--- src/rtl/cache_pmem_arbiter_if.sv ---
// rtl/cache_pmem_arbiter_if.sv - I-cache, D-cache and physical-memory bus bundle for the pmem arbiter
interface cache_pmem_arbiter_if #(
  parameter int ADDR_W = 16,
  parameter int LINE_W = 128
);
  logic              icache_pmem_read;
  logic [ADDR_W-1:0] icache_pmem_address;
  logic              icache_pmem_resp;
  logic [LINE_W-1:0] icache_pmem_rdata;

  logic              dcache_pmem_read;
  logic              dcache_pmem_write;
  logic [ADDR_W-1:0] dcache_pmem_address;
  logic [LINE_W-1:0] dcache_pmem_wdata;
  logic              dcache_pmem_resp;
  logic [LINE_W-1:0] dcache_pmem_rdata;

  logic              pmem_read;
  logic              pmem_write;
  logic [ADDR_W-1:0] pmem_address;
  logic [LINE_W-1:0] pmem_wdata;
  logic [LINE_W-1:0] pmem_rdata;
  logic              pmem_resp;

  // Arbiter side: takes cache requests and memory completions
  modport slave (
    input  icache_pmem_read, icache_pmem_address,
    input  dcache_pmem_read, dcache_pmem_write, dcache_pmem_address, dcache_pmem_wdata,
    input  pmem_rdata, pmem_resp,
    output icache_pmem_resp, icache_pmem_rdata,
    output dcache_pmem_resp, dcache_pmem_rdata,
    output pmem_read, pmem_write, pmem_address, pmem_wdata
  );

  // Environment side: caches and physical memory together
  modport master (
    output icache_pmem_read, icache_pmem_address,
    output dcache_pmem_read, dcache_pmem_write, dcache_pmem_address, dcache_pmem_wdata,
    output pmem_rdata, pmem_resp,
    input  icache_pmem_resp, icache_pmem_rdata,
    input  dcache_pmem_resp, dcache_pmem_rdata,
    input  pmem_read, pmem_write, pmem_address, pmem_wdata
  );
endinterface

--- src/rtl/cache_pmem_arbiter.sv ---
// rtl/cache_pmem_arbiter.sv - shares one pmem port between I-cache and D-cache; ARB_ROUND_ROBIN_EN selects round-robin ties
module cache_pmem_arbiter #(
  parameter int ADDR_W   = 16,
  parameter int LINE_W   = 128,
  parameter int OFFSET_W = 4
) (
  input logic                  clk,
  input logic                  rst_n,
  cache_pmem_arbiter_if.slave  bus
);

  typedef enum logic [1:0] {
    IDLE    = 2'd0,
    SERVE_I = 2'd1,
    SERVE_D = 2'd2
  } state_t;

  localparam logic [ADDR_W-1:0] LINE_MASK = {{(ADDR_W-OFFSET_W){1'b1}}, {OFFSET_W{1'b0}}};

  state_t state;
  state_t state_next;
  logic   i_pend;
  logic   d_pend;
  logic   grant_d;

  assign i_pend = bus.icache_pmem_read;
  assign d_pend = bus.dcache_pmem_read | bus.dcache_pmem_write;

`ifdef ARB_ROUND_ROBIN_EN
  logic last_grant_d;

  // Remember who won the last grant so a tie goes to the other requester
  always_ff @(posedge clk or negedge rst_n) begin
    if (!rst_n) begin
      last_grant_d <= 1'b0;
    end else if (state == IDLE && (i_pend || d_pend)) begin
      last_grant_d <= grant_d;
    end
  end

  assign grant_d = d_pend && (!i_pend || !last_grant_d);
`else
  // D-cache wins every tie: a stalled MEM stage blocks the pipeline first
  assign grant_d = d_pend;
`endif

  // Grant register; reset drops any in-flight transaction
  always_ff @(posedge clk or negedge rst_n) begin
    if (!rst_n) begin
      state <= IDLE;
    end else begin
      state <= state_next;
    end
  end

  // Next-state and output decode; outputs stay zero unless a grant is held
  always_comb begin
    state_next             = state;
    bus.pmem_read          = 1'b0;
    bus.pmem_write         = 1'b0;
    bus.pmem_address       = '0;
    bus.pmem_wdata         = '0;
    bus.icache_pmem_resp   = 1'b0;
    bus.icache_pmem_rdata  = {LINE_W{1'b0}};
    bus.dcache_pmem_resp   = 1'b0;
    bus.dcache_pmem_rdata  = {LINE_W{1'b0}};

    case (state)
      IDLE: begin
        // A pmem_resp here belongs to nobody and is dropped
        if (i_pend || d_pend) begin
          state_next = grant_d ? SERVE_D : SERVE_I;
        end
      end

      SERVE_I: begin
        bus.pmem_read         = 1'b1;
        bus.pmem_address      = bus.icache_pmem_address & LINE_MASK;
        bus.icache_pmem_rdata = bus.pmem_rdata;
        if (bus.pmem_resp) begin
          bus.icache_pmem_resp = 1'b1;
          state_next           = IDLE;
        end
      end

      SERVE_D: begin
        // Write wins if a buggy requester raises both
        bus.pmem_write        = bus.dcache_pmem_write;
        bus.pmem_read         = bus.dcache_pmem_read & ~bus.dcache_pmem_write;
        bus.pmem_address      = bus.dcache_pmem_address & LINE_MASK;
        bus.pmem_wdata        = bus.dcache_pmem_write ? bus.dcache_pmem_wdata : {LINE_W{1'b0}};
        bus.dcache_pmem_rdata = bus.pmem_rdata;
        if (bus.pmem_resp) begin
          bus.dcache_pmem_resp = 1'b1;
          state_next           = IDLE;
        end
      end

      default: begin
        state_next = IDLE;
      end
    endcase
  end

  // D-cache must never ask for a read and a write at once
  a_no_d_read_write: assert property (
    @(posedge clk) disable iff (!rst_n)
    !(state == SERVE_D && bus.dcache_pmem_read && bus.dcache_pmem_write)
  );

endmodule

--- src/flat_wrapper.sv ---
// flat-port wrapper written by rule: the top's interface ports become plain ports
module cache_pmem_arbiter_flat 
#(
  parameter int ADDR_W   = 16,
  parameter int LINE_W   = 128,
  parameter int OFFSET_W = 4
)
  (clk, rst_n, bus_icache_pmem_read, bus_icache_pmem_address, bus_dcache_pmem_read, bus_dcache_pmem_write, bus_dcache_pmem_address, bus_dcache_pmem_wdata, bus_pmem_rdata, bus_pmem_resp, bus_icache_pmem_resp, bus_icache_pmem_rdata, bus_dcache_pmem_resp, bus_dcache_pmem_rdata, bus_pmem_read, bus_pmem_write, bus_pmem_address, bus_pmem_wdata);
  cache_pmem_arbiter_if #(.ADDR_W(ADDR_W), .LINE_W(LINE_W)) bus_i ();
  input logic clk;
  input logic rst_n;
  input wire logic [$bits(bus_i.icache_pmem_read)-1:0] bus_icache_pmem_read;
  input wire logic [$bits(bus_i.icache_pmem_address)-1:0] bus_icache_pmem_address;
  input wire logic [$bits(bus_i.dcache_pmem_read)-1:0] bus_dcache_pmem_read;
  input wire logic [$bits(bus_i.dcache_pmem_write)-1:0] bus_dcache_pmem_write;
  input wire logic [$bits(bus_i.dcache_pmem_address)-1:0] bus_dcache_pmem_address;
  input wire logic [$bits(bus_i.dcache_pmem_wdata)-1:0] bus_dcache_pmem_wdata;
  input wire logic [$bits(bus_i.pmem_rdata)-1:0] bus_pmem_rdata;
  input wire logic [$bits(bus_i.pmem_resp)-1:0] bus_pmem_resp;
  output wire logic [$bits(bus_i.icache_pmem_resp)-1:0] bus_icache_pmem_resp;
  output wire logic [$bits(bus_i.icache_pmem_rdata)-1:0] bus_icache_pmem_rdata;
  output wire logic [$bits(bus_i.dcache_pmem_resp)-1:0] bus_dcache_pmem_resp;
  output wire logic [$bits(bus_i.dcache_pmem_rdata)-1:0] bus_dcache_pmem_rdata;
  output wire logic [$bits(bus_i.pmem_read)-1:0] bus_pmem_read;
  output wire logic [$bits(bus_i.pmem_write)-1:0] bus_pmem_write;
  output wire logic [$bits(bus_i.pmem_address)-1:0] bus_pmem_address;
  output wire logic [$bits(bus_i.pmem_wdata)-1:0] bus_pmem_wdata;
  assign bus_i.icache_pmem_read = bus_icache_pmem_read;
  assign bus_i.icache_pmem_address = bus_icache_pmem_address;
  assign bus_i.dcache_pmem_read = bus_dcache_pmem_read;
  assign bus_i.dcache_pmem_write = bus_dcache_pmem_write;
  assign bus_i.dcache_pmem_address = bus_dcache_pmem_address;
  assign bus_i.dcache_pmem_wdata = bus_dcache_pmem_wdata;
  assign bus_i.pmem_rdata = bus_pmem_rdata;
  assign bus_i.pmem_resp = bus_pmem_resp;
  assign bus_icache_pmem_resp = bus_i.icache_pmem_resp;
  assign bus_icache_pmem_rdata = bus_i.icache_pmem_rdata;
  assign bus_dcache_pmem_resp = bus_i.dcache_pmem_resp;
  assign bus_dcache_pmem_rdata = bus_i.dcache_pmem_rdata;
  assign bus_pmem_read = bus_i.pmem_read;
  assign bus_pmem_write = bus_i.pmem_write;
  assign bus_pmem_address = bus_i.pmem_address;
  assign bus_pmem_wdata = bus_i.pmem_wdata;
  cache_pmem_arbiter #(.ADDR_W(ADDR_W), .LINE_W(LINE_W), .OFFSET_W(OFFSET_W)) u_core (.clk(clk), .rst_n(rst_n), .bus(bus_i));
endmodule
--- config.mk ---
export PLATFORM = asap7
export DESIGN_NAME = cache_pmem_arbiter_flat
export DESIGN_NICKNAME = d
export VERILOG_FILES = /design/src/rtl/cache_pmem_arbiter_if.sv /design/src/rtl/cache_pmem_arbiter.sv /design/src/flat_wrapper.sv
export SDC_FILE = /design/constraint.sdc
export NUM_CORES = 1
export LEC_CHECK = 0
export BUFFER_PORTS_ARGS = -buffer_cell BUFx4_ASAP7_75t_R
export CORE_AREA = 1 1 22.7 22.9
export CORNER = BC
export DETAILED_ROUTE_END_ITERATION = 8
export DIE_AREA = 0 0 23.7 23.9
export GPL_ROUTABILITY_DRIVEN = 0
export PLACE_DENSITY = 0.46
export SETUP_SLACK_MARGIN = 5.0
export SLEW_MARGIN = 20
export SYNTH_ARGS = -nofsm -noshare
export SYNTH_HDL_FRONTEND = slang
export SYNTH_SLANG_ARGS = --single-unit
--- constraint.sdc ---
# times in ps, capacitances in fF
create_clock -name clk -period 220 [get_ports clk]
set_clock_uncertainty 15 [all_clocks]
set_input_delay 22 -clock clk [delete_from_list [all_inputs] [get_ports clk]]
set_output_delay 22 -clock clk [all_outputs]
set_load 3 [all_outputs]
======== Word level (Yosys, flattened, before mapping) ========
Cells that the tools add are included.
cells by class
  add/subtract/negate cells ............... 0
  mux-type cells .......................... 14
  eq/ne operators ......................... 4
  $lt $le $gt $ge ......................... 0
  multipliers ............................. 0
  reductions and logical operators ........ 4
  bitwise logic cells ..................... 3
  divide/modulo/power cells ............... 0
  shifts and indexed selects .............. 0
operator list
  cell                  count
  $mux W128             4
  $pmux W16 S2          1
  $mux W2               3
  $mux W1               4
  $ne A2 B1 Y1 const B  2
  $pmux W2 S2           1
  $eq A2 B1 Y1 const B  1
  $eq A2 B2 Y1 const B  1
  $logic_not A2 Y1      1
  $pmux W1 S2           1
  $reduce_and A2 Y1     1
  $reduce_or A2 Y1      1
  $and A1 B1 Y1         1
  $logic_or A1 B1 Y1    1
  $not A1 Y1            1
  $or A1 B1 Y1          1
word-level totals
  bits in registers ....................... 2
  word-level logic and storage cells ...... 26
  output and inout bits ................... 404
  memories ................................ 0
  memory bits (read-only) ................. 0
  latch bits .............................. 0
  bits in writable memories ............... 0
  input bits .............................. 294

======== Depth between registers and ports, before layout ========
Gate-level depths: netlist (run 1).
  depth after elaboration ................. 4
  gate-level depth with buffers ........... 6
  gate-level depth less buffers ........... 3

======== Worst setup path before layout (run 1) ========
No wires, ideal clock.
  path type ............................... reg-to-output
  from .................................... reg u_core.state[1]
  to ...................................... out bus_pmem_wdata[10]
  stages on the path, launching flop included .. 7
  data arrival time ....................... 137.2 ps
  path buffers ............................ 3
  required time ........................... 183.0 ps
  slack ................................... 45.8 ps
  path through ............................ DFFASRHQNx1 BUFx6f INVx3 AND3x4 BUFx12f BUFx6f AND2x4
between the ends
  longest elaborated chain between the ends .. 2
ends and longest elaborated chain
  item                      RTL line                  text
  start: declaration        cache_pmem_arbiter.sv:20  state_t state;
  start signal: assignment  cache_pmem_arbiter.sv:52  state <= state_next;
  $eq A2 B2 Y1              cache_pmem_arbiter.sv:68  case (state)
  $mux W128                 cache_pmem_arbiter.sv:68
  end: declaration          flat_wrapper.sv:27        output wire logic [$bits(bus_i.pmem_wdata)-1:0] bus_pmem_wdata;
No other way between the ends.

======== Final worst setup path (run 1) ========
  from .................................... reg u_core.state[1]
  to ...................................... out bus_pmem_wdata[17]
Same word-level chain as after synthesis.

==> impl_metrics.toml, run 1 <==
[run_status]
status = "finished with violations"
violations = "hold timing, setup timing"

[logic_synthesis]
synth_area_um2 = 45.8
synth_cell_types = 20
synth.avg_cell_area_um2 = 0.0926
postSynthRegisterBits = 2
synthCells = 495
yosysSeqAreaShare_pct = 1.65
synth.yosys.warnings = 1

[cells_and_area]
fill_cells = 2144
area_growth_pct = 191
largest_register = "u_core.state"
largestRegisters = "u_core.state (2)"
drive_gt1_share_pct = 76.5
final_cells = 1366
n_antenna_cell = 0
largest_reg_flops = 2
nNetsFinal = 1502

[global_routing]
grt_pass1_wl_um = 5590
grt_pass1_vias = 7982
gr-total-overflow = 0
grt_max_degree = 38
track_usage_pct = 8.29

[sta]
rsz0062_at_grt = "yes"
setup_ws_ps = -16.6
maxSlewHeadroom_pct = 83.7
slew_viol_final = 0
period_share_pct = 108
finalCriticalPeriod_ps = 237
setup_tns_ps = -3222
worst_pin_slew_ps = 52.0
hold_viol = 2
max_freq_mhz = 4230
whs_ps = -1.49
finalSetupViolCount = 374

[clock_network]
clk_latency_ps = 31
cts_tree = "done"
cts.path.max_buffers = 2
cts_root_buf = "BUFx8"
htree_levels = 1
path_clk_slew_ps = 6
cts.sinks = 2
cts_buffers = 3

[worst_setup_path]
crit_slowest_cell = "DFFASRHQNx1"
reg2reg_to = "u_core.state[1]"
criticalPathCategory = "register to output pin"
cp-end-kind = "output pin"
cp-start-kind = "register"
cpPeakStageDelay_ps = 41
reg2reg_slack_ps = 48
reg2reg_depth = 6
cp_max_fo = 8
worstPathCellList = "BUFx3 -> INVx3 -> AND3x4 -> BUFx12f -> BUFx6f -> AND2x4 -> BUFx4"
critPathArrivalTime_ps = 200
crit_required_ps = 183
reg2reg_from = "u_core.state[1]"

[drt]
drtPass1Iterations = 4
drcViolationCount = 0
drt_iter0_drc = 130
ant_nets = 0
vias = 8419
wirelength_um = 4330
wl_per_cell_um = 3.17
viasPerCell = 6.16

[placement]
dp_hpwl_um = 3570
port_buffers = 685
dp_worst_setup_slack_ps = 13.3
dp_cells = 1298

[floorplanning]
dieArea_um2 = 566
die_y_um = 23.9
pin_count = 698
core_area_um2 = 468
core.rowCount = 80
fp.dieW_um = 23.7
initial_utilization_pct = 9.80

[power_and_ir_drop]
leakage_uw = 0.113
p_per_area_nw_per_um2 = 11300
power.total_uw = 1510
vdd_ir_drop_max_mv = 4.80

[job]
maxCapViolCount = 0

[worst_hold_path]
hp-class = "input port to asynchronous set/reset pin"
## final cells by class
cell class                 count  area, µm²  share of cell area (%)
multi-input combinational    410       38.5                    28.9
inverter                       4      0.306                   0.230
clock buffer                   3      0.525                   0.394
tap                          160       4.67                    3.50
timing repair buffer         780       88.2                    66.2
sequential                     2      0.758                   0.568
tie                            6      0.262                   0.197
timing repair inverter         1      0.146                   0.109
## cells in the mapped netlist
cell	number	area (µm²)
AND3x1	259	22.7
AND2x2	110	9.62
BUFx2	46	3.35
AND2x4	21	3.06
BUFx3	18	1.57
BUFx6f	13	1.90
AO22x1	12	1.57
DFFASRHQNx1	2	0.758
INVx1	2	0.0875
NOR2x1	2	0.175
AND3x4	1	0.204
AO21x1	1	0.0875
BUFx12f	1	0.262
INVx2	1	0.0583
INVx3	1	0.0729
NAND2x1	1	0.0875
OA211x2	1	0.117
OA21x2	1	0.102
TIEHIx1	1	0.0437
TIELOx1	1	0.0437
## layer usage
metal | routed length [µm] | global-route usage, % | vias to the layer above
M1 | - | - | 3106
M2 | 1250 | 13.7 | 4048
M3 | 1870 | 16.0 | 918
M4 | 747 | 6.63 | 347
M5 | 468 | 4.72 | 0
M6 | 0 | 0 | 0
M7 | 0 | 0 | -
## cells in the final DEF (no fill, tap or decap), drive strengths merged
cell type and n:
BUF 783, DFFASRHQN 2, TIEHI 2, AND2 132, OA211 1, TIELO 4, OA21 1, AND3 260
AO22 12, NOR2 2, AO21 1, INV 5, NAND2 1
## how the worst max path moves through the flow
stage                          from                        end  slack [ps]  cells after the start
finish              u_core.state[1]         bus_pmem_wdata[17]         -17                      7
global route        u_core.state[1]  bus_dcache_pmem_rdata[98]         -23                      6
CTS                 u_core.state[1]  bus_icache_pmem_rdata[51]          -8                      5
detailed placement  u_core.state[1]         bus_pmem_wdata[48]          13                      5
global placement    u_core.state[1]         bus_pmem_wdata[48]          13                      5
floorplan           u_core.state[1]         bus_pmem_wdata[10]          46                      6
## worst max-delay path: cells and delay by family, from the launching register on
kind          cells  cell delay (ps)
flops             1               41
simple gates      2               38
buf+inv           5               77
## report_power, final
part           internal, µW  switching [µW]
clock                  61.1            9.77
combinational           825             603
sequential             12.3            1.15
total                   899             614
## repair_timing
action                     CTS  global route
pin swaps                   13            21
hold endpoints to repair     2             0
setup buffers               10            26
setup endpoints to repair  382           398
gates resized for setup    120           137
hold buffers                 2             0
gates cloned                14            15
## per-stage QoR
| step | utilization [%] | hold slack [ps] | cell area [µm²] |
|---|---|---|---|
| 3_5_place_dp | 25.0 | 6.04 | 117 |
| 3_3_place_gp | 25.0 | 6.10 | 117 |
| 5_1_grt | 28.5 | 0.895 | 133 |
| 6_report | 28.5 | -1.49 | 133 |
| 2_1_floorplan | - | -9.90 | 46.0 |
| 4_1_cts | 26.7 | 0.203 | 125 |
## cells by family after synthesis
group	Yosys count	synth area share, %
flip-flops	2	1.65
AO/OA/AOI/OAI	15	4.10
other	2	0.191
buffers and inverters	82	15.9
AND/OR/NAND/NOR	394	78.1
No activity file was read; power rests on OpenSTA's default activity.
==> run 2, diff against run 1 <==
- SKIP_CTS_REPAIR_TIMING: default -> 1
- SLEW_MARGIN: 20 -> 30
==> run 2 against run 1 <==
The run still ends with hold timing, setup timing unresolved. Via count is 5.0% lower. Highest routed layer unchanged. Register-to-register slack is essentially flat. Critical path depth fell by 3. Global-route usage decreased by 0.36 points. Combinational power is 13% lower. Clock power barely moved. Die area unchanged. Final cell count is 4.3% lower. Cell area shrank 11%. Core utilization is 3.1 points lower. Largest cell class unchanged.
==> impl_metrics.toml, run 2 (synthesis gave the netlist of run 1 again) <==
[clock_network]
path_clk_slew_ps = 6
cts.sinks = 2
cts_tree = "done"
cts.path.max_buffers = 2
clk_latency_ps = 31
cts_root_buf = "BUFx8"
htree_levels = 1
cts_buffers = 3

[cells_and_area]
area_growth_pct = 160
largestRegisters = "u_core.state (2)"
final_common_cell = "BUFx4"
n_antenna_cell = 0
most-common-layout-cells = "685 x BUFx4, 259 x AND3x1, 110 x AND2x2"
final_cells = 1307
largest_reg_flops = 2
utilization_pct = 25.4
nNetsFinal = 1443
drive_gt1_share_pct = 75.2
largest_register = "u_core.state"

[worst_setup_path]
cp-start-kind = "register"
criticalPathCategory = "register to output pin"
worstPathCellList = "BUFx6f -> BUFx4f -> AND3x1 -> BUFx4"
crit_slowest_cell = "DFFASRHQNx1"
cpPeakStageDelay_ps = 48
critPathArrivalTime_ps = 202
cp_max_fo = 35
crit_family = "buffers and inverters"
crit_required_ps = 183
cp-end-kind = "output pin"
cp.buffers_inverters = 3

[placement]
dp_worst_setup_slack_ps = 13.3
dp_cells = 1298
port_buffers = 685
dp_hpwl_um = 3570

[power_and_ir_drop]
leakage_uw = 0.0944
vdd_ir_drop_max_mv = 3.32
clock_power_share_pct = 5.4
p_per_area_nw_per_um2 = 11100
p_int_uw = 758
p_switching_uw = 565
switching_share_pct = 42.7
sequentialPowerShare_pct = 1.1
comb_power_share_pct = 93.6
power.total_uw = 1320

[sta]
hold_viol = 2
rsz0062_at_grt = "yes"
slew_viol_final = 0
finalSetupViolCount = 339
maxSlewHeadroom_pct = 76.7
setup_ws_ps = -19.5
finalCriticalPeriod_ps = 239
period_share_pct = 109
max_freq_mhz = 4180
worst_pin_slew_ps = 74.5
setup_tns_ps = -2101
whs_ps = -1.42

[floorplanning]
die_y_um = 23.9
core_area_um2 = 468
initial_utilization_pct = 9.80
core.rowCount = 80
dieArea_um2 = 566
fp.dieW_um = 23.7
pin_count = 698

[global_routing]
grt_pass1_vias = 7796
track_usage_pct = 7.93
grt_max_degree = 38
gr-total-overflow = 0
grt_pass1_wl_um = 5390

[drt]
wl_per_cell_um = 3.09
vias = 8000
wirelength_um = 4030
drt_iter0_drc = 142
drtPass1Iterations = 4
ant_nets = 0
viasPerCell = 6.12
drcViolationCount = 0

[run_status]
violations = "hold timing, setup timing"
status = "finished with violations"

[worst_hold_path]
hp-class = "input port to asynchronous set/reset pin"

[job]
maxCapViolCount = 0
-- run 2: final cells by class --
type / instances / area (µm²)
well taps: 160 / 4.67
flip-flops and latches: 2 / 0.758
multi-input cells: 409 / 37.7
fillers: 2120 / 349
repair buffers: 723 / 74.8
inverters: 4 / 0.306
clock buffers: 3 / 0.525
tie cells: 6 / 0.262
-- run 2: metal layers --
metal	wire, µm	global-route usage (%)	up-vias
M1	-	-	2987
M2	1120	12.9	3798
M3	1720	15.3	889
M4	749	6.66	326
M5	438	4.41	0
M6	0	0	0
M7	0	0	-
-- run 2: power by group through the flow --
stage	clock network [µW]	registers, µW	logic (µW)
after global placement	0	14.4	1230
after detailed placement	0	14.3	1230
final	70.8	14.2	1240
after floorplan	0	13.1	624
after global routing	73.4	14.3	1280
after CTS	71.9	14.2	1230
-- run 2: worst min-delay path: stages --
cell   delay, ps
BUFx2         11
BUFx4         17
BUFx2         13
-- run 2: path summary, 6_finish.rpt --
kind,start,end,slack (ps),cells past startpoint
worst max register to register,u_core.state[1],u_core.state[1],49,4
worst max-delay path,u_core.state[1],bus_icache_pmem_rdata[115],-19,4
worst min-delay path,rst_n,u_core.state[0],-1,3
max in group asynchronous,rst_n,u_core.state[1],181,3
min in group clk,bus_pmem_resp,u_core.state[0],4,3
worst min register to register,u_core.state[0],u_core.state[1],67,2
-- run 2: metrics by stage --
| stage | hold slack, ps | cell area [µm²] |
|---|---|---|
| after global placement | 6.10 | 117 |
| after global routing | 0.952 | 119 |
| after detailed placement | 6.04 | 117 |
| after CTS | -26.7 | 118 |
| final | -1.42 | 119 |
| after floorplan | -9.90 | 46.0 |
==> run 3, diff against run 2 <==
- PLACE_DENSITY: 0.46 -> 0.4
==> run 3 against run 2 <==
The run ends with setup timing unresolved. Total power grew 13%. Sequential cell count is the same. Die area is the same. Final cell count grew 2.4%. Critical path type unchanged. Sequential power is essentially flat. Hold slack gained 5.6 ps. Combinational power grew 14%. Clock power is essentially flat. Global-route usage shrank 0.25 points.
==> impl_metrics.toml, run 3 (synthesis gave the netlist of run 1 again) <==
[drt]
wirelength_um = 4120
vias = 8173
drcViolationCount = 0
drt_iter0_drc = 86
drtPass1Iterations = 3
ant_nets = 0
wl_per_cell_um = 3.08
viasPerCell = 6.11

[clock_network]
clk_latency_ps = 30
path_clk_slew_ps = 6
cts.path.max_buffers = 2
htree_levels = 1
cts.sinks = 2
cts_tree = "done"
cts_buffers = 3
cts_root_buf = "BUFx8"

[cells_and_area]
nNetsFinal = 1474
most-common-layout-cells = "582 x BUFx4, 258 x AND3x1, 82 x AND2x2"
seqCellArea_um2 = 0.758
largest_reg_flops = 2
utilization_pct = 28.3
final_cells = 1338
n_antenna_cell = 0
area_growth_pct = 188
multiInputGateArea_um2 = 39.4
drive_gt1_share_pct = 75.9
largestRegisters = "u_core.state (2)"
final_common_cell = "BUFx4"
stdcell_area_um2 = 132
fill_cells = 2163
largest_register = "u_core.state"

[power_and_ir_drop]
p_per_area_nw_per_um2 = 11300
leakage_uw = 0.115
vdd_ir_drop_max_mv = 3.33

[sta]
slew_viol_final = 0
rsz0062_at_grt = "yes"
setup_tns_ps = -808
max_freq_mhz = 4310
finalCriticalPeriod_ps = 232
period_share_pct = 105
worst_pin_slew_ps = 61.9
setup_ws_ps = -11.8
finalSetupViolCount = 173
hold_viol = 0
maxSlewHeadroom_pct = 80.7

[worst_setup_path]
criticalPathCategory = "register to output pin"
crit_required_ps = 183
crit_start = "u_core.state[1]"
cp_max_fo = 29
cp-end-kind = "output pin"
cp-start-kind = "register"
reg2reg_from = "u_core.state[0]"
endpoint = "bus_icache_pmem_rdata[23]"
reg2reg_to = "u_core.state[0]"
critPathArrivalTime_ps = 195
reg2reg_slack_ps = 43
reg2reg_depth = 5

[run_status]
violations = "setup timing"
status = "finished with violations"

[floorplanning]
die_y_um = 23.9
dieArea_um2 = 566
core_area_um2 = 468
initial_utilization_pct = 9.80
core.rowCount = 80
pin_count = 698
fp.dieW_um = 23.7

[placement]
dp_hpwl_um = 3440
dp_cells = 1292
port_buffers = 685
place_area_um2 = 117

[job]
maxCapViolCount = 0

[global_routing]
track_usage_pct = 7.67
grt_pass1_wl_um = 5270
grt_max_degree = 48
grt_pass1_vias = 7740
gr-total-overflow = 0

[worst_hold_path]
hp-class = "input port to register"
hold_depth = 3
[run 3: critical path: stages (launching register included)]
cell         delay (ps)
DFFASRHQNx1          48
BUFx10               26
BUFx12f              22
AND3x1               22
BUFx4                20
[run 3: worst min-delay path by stage]
stage	start	endpoint	slack (ps)
after global routing	bus_pmem_resp	u_core.state[0]	4
after CTS	rst_n	u_core.state[1]	-28
after floorplan	rst_n	u_core.state[0]	-10
after global placement	rst_n	u_core.state[1]	4
after detailed placement	rst_n	u_core.state[0]	4
final	bus_pmem_resp	u_core.state[0]	4
[run 3: final cells by class]
| class | count | area share [%] |
|---|---|---|
| clock buffers | 3 | 0.397 |
| inverters | 4 | 0.199 |
| multi-input cells | 409 | 29.8 |
| flip-flops and latches | 2 | 0.574 |
| repair buffers | 754 | 65.3 |
| well taps | 160 | 3.53 |
| tie cells | 6 | 0.199 |
[run 3: metrics by stage]
step	power [µW]	hold WS, ps	worst slack, ps
global route	1540	4.40	-16.3
finish	1490	4.13	-11.8
floorplan	638	-9.90	45.8
detailed placement	1240	4.34	6.36
CTS	1310	-27.6	-26.2
global placement	1240	4.25	8.84
[run 3: per-layer routing]
metal / global-route usage [%] / wire length [µm] / vias up
M1: - / - / 3049
M2: 12.9 / 1220 / 3917
M3: 14.4 / 1720 / 841
M4: 6.18 / 685 / 366
M5: 4.62 / 496 / 0
M6: 0 / 0 / 0
M7: 0 / 0 / -
[run 3: power breakdown]
group	internal [µW]	total (µW)	leakage (µW)	switching (µW)
logic	812	1410	0.114	597
clock network	61.1	70.7	0.000457	9.56
registers	12.3	14.1	0.000224	1.78
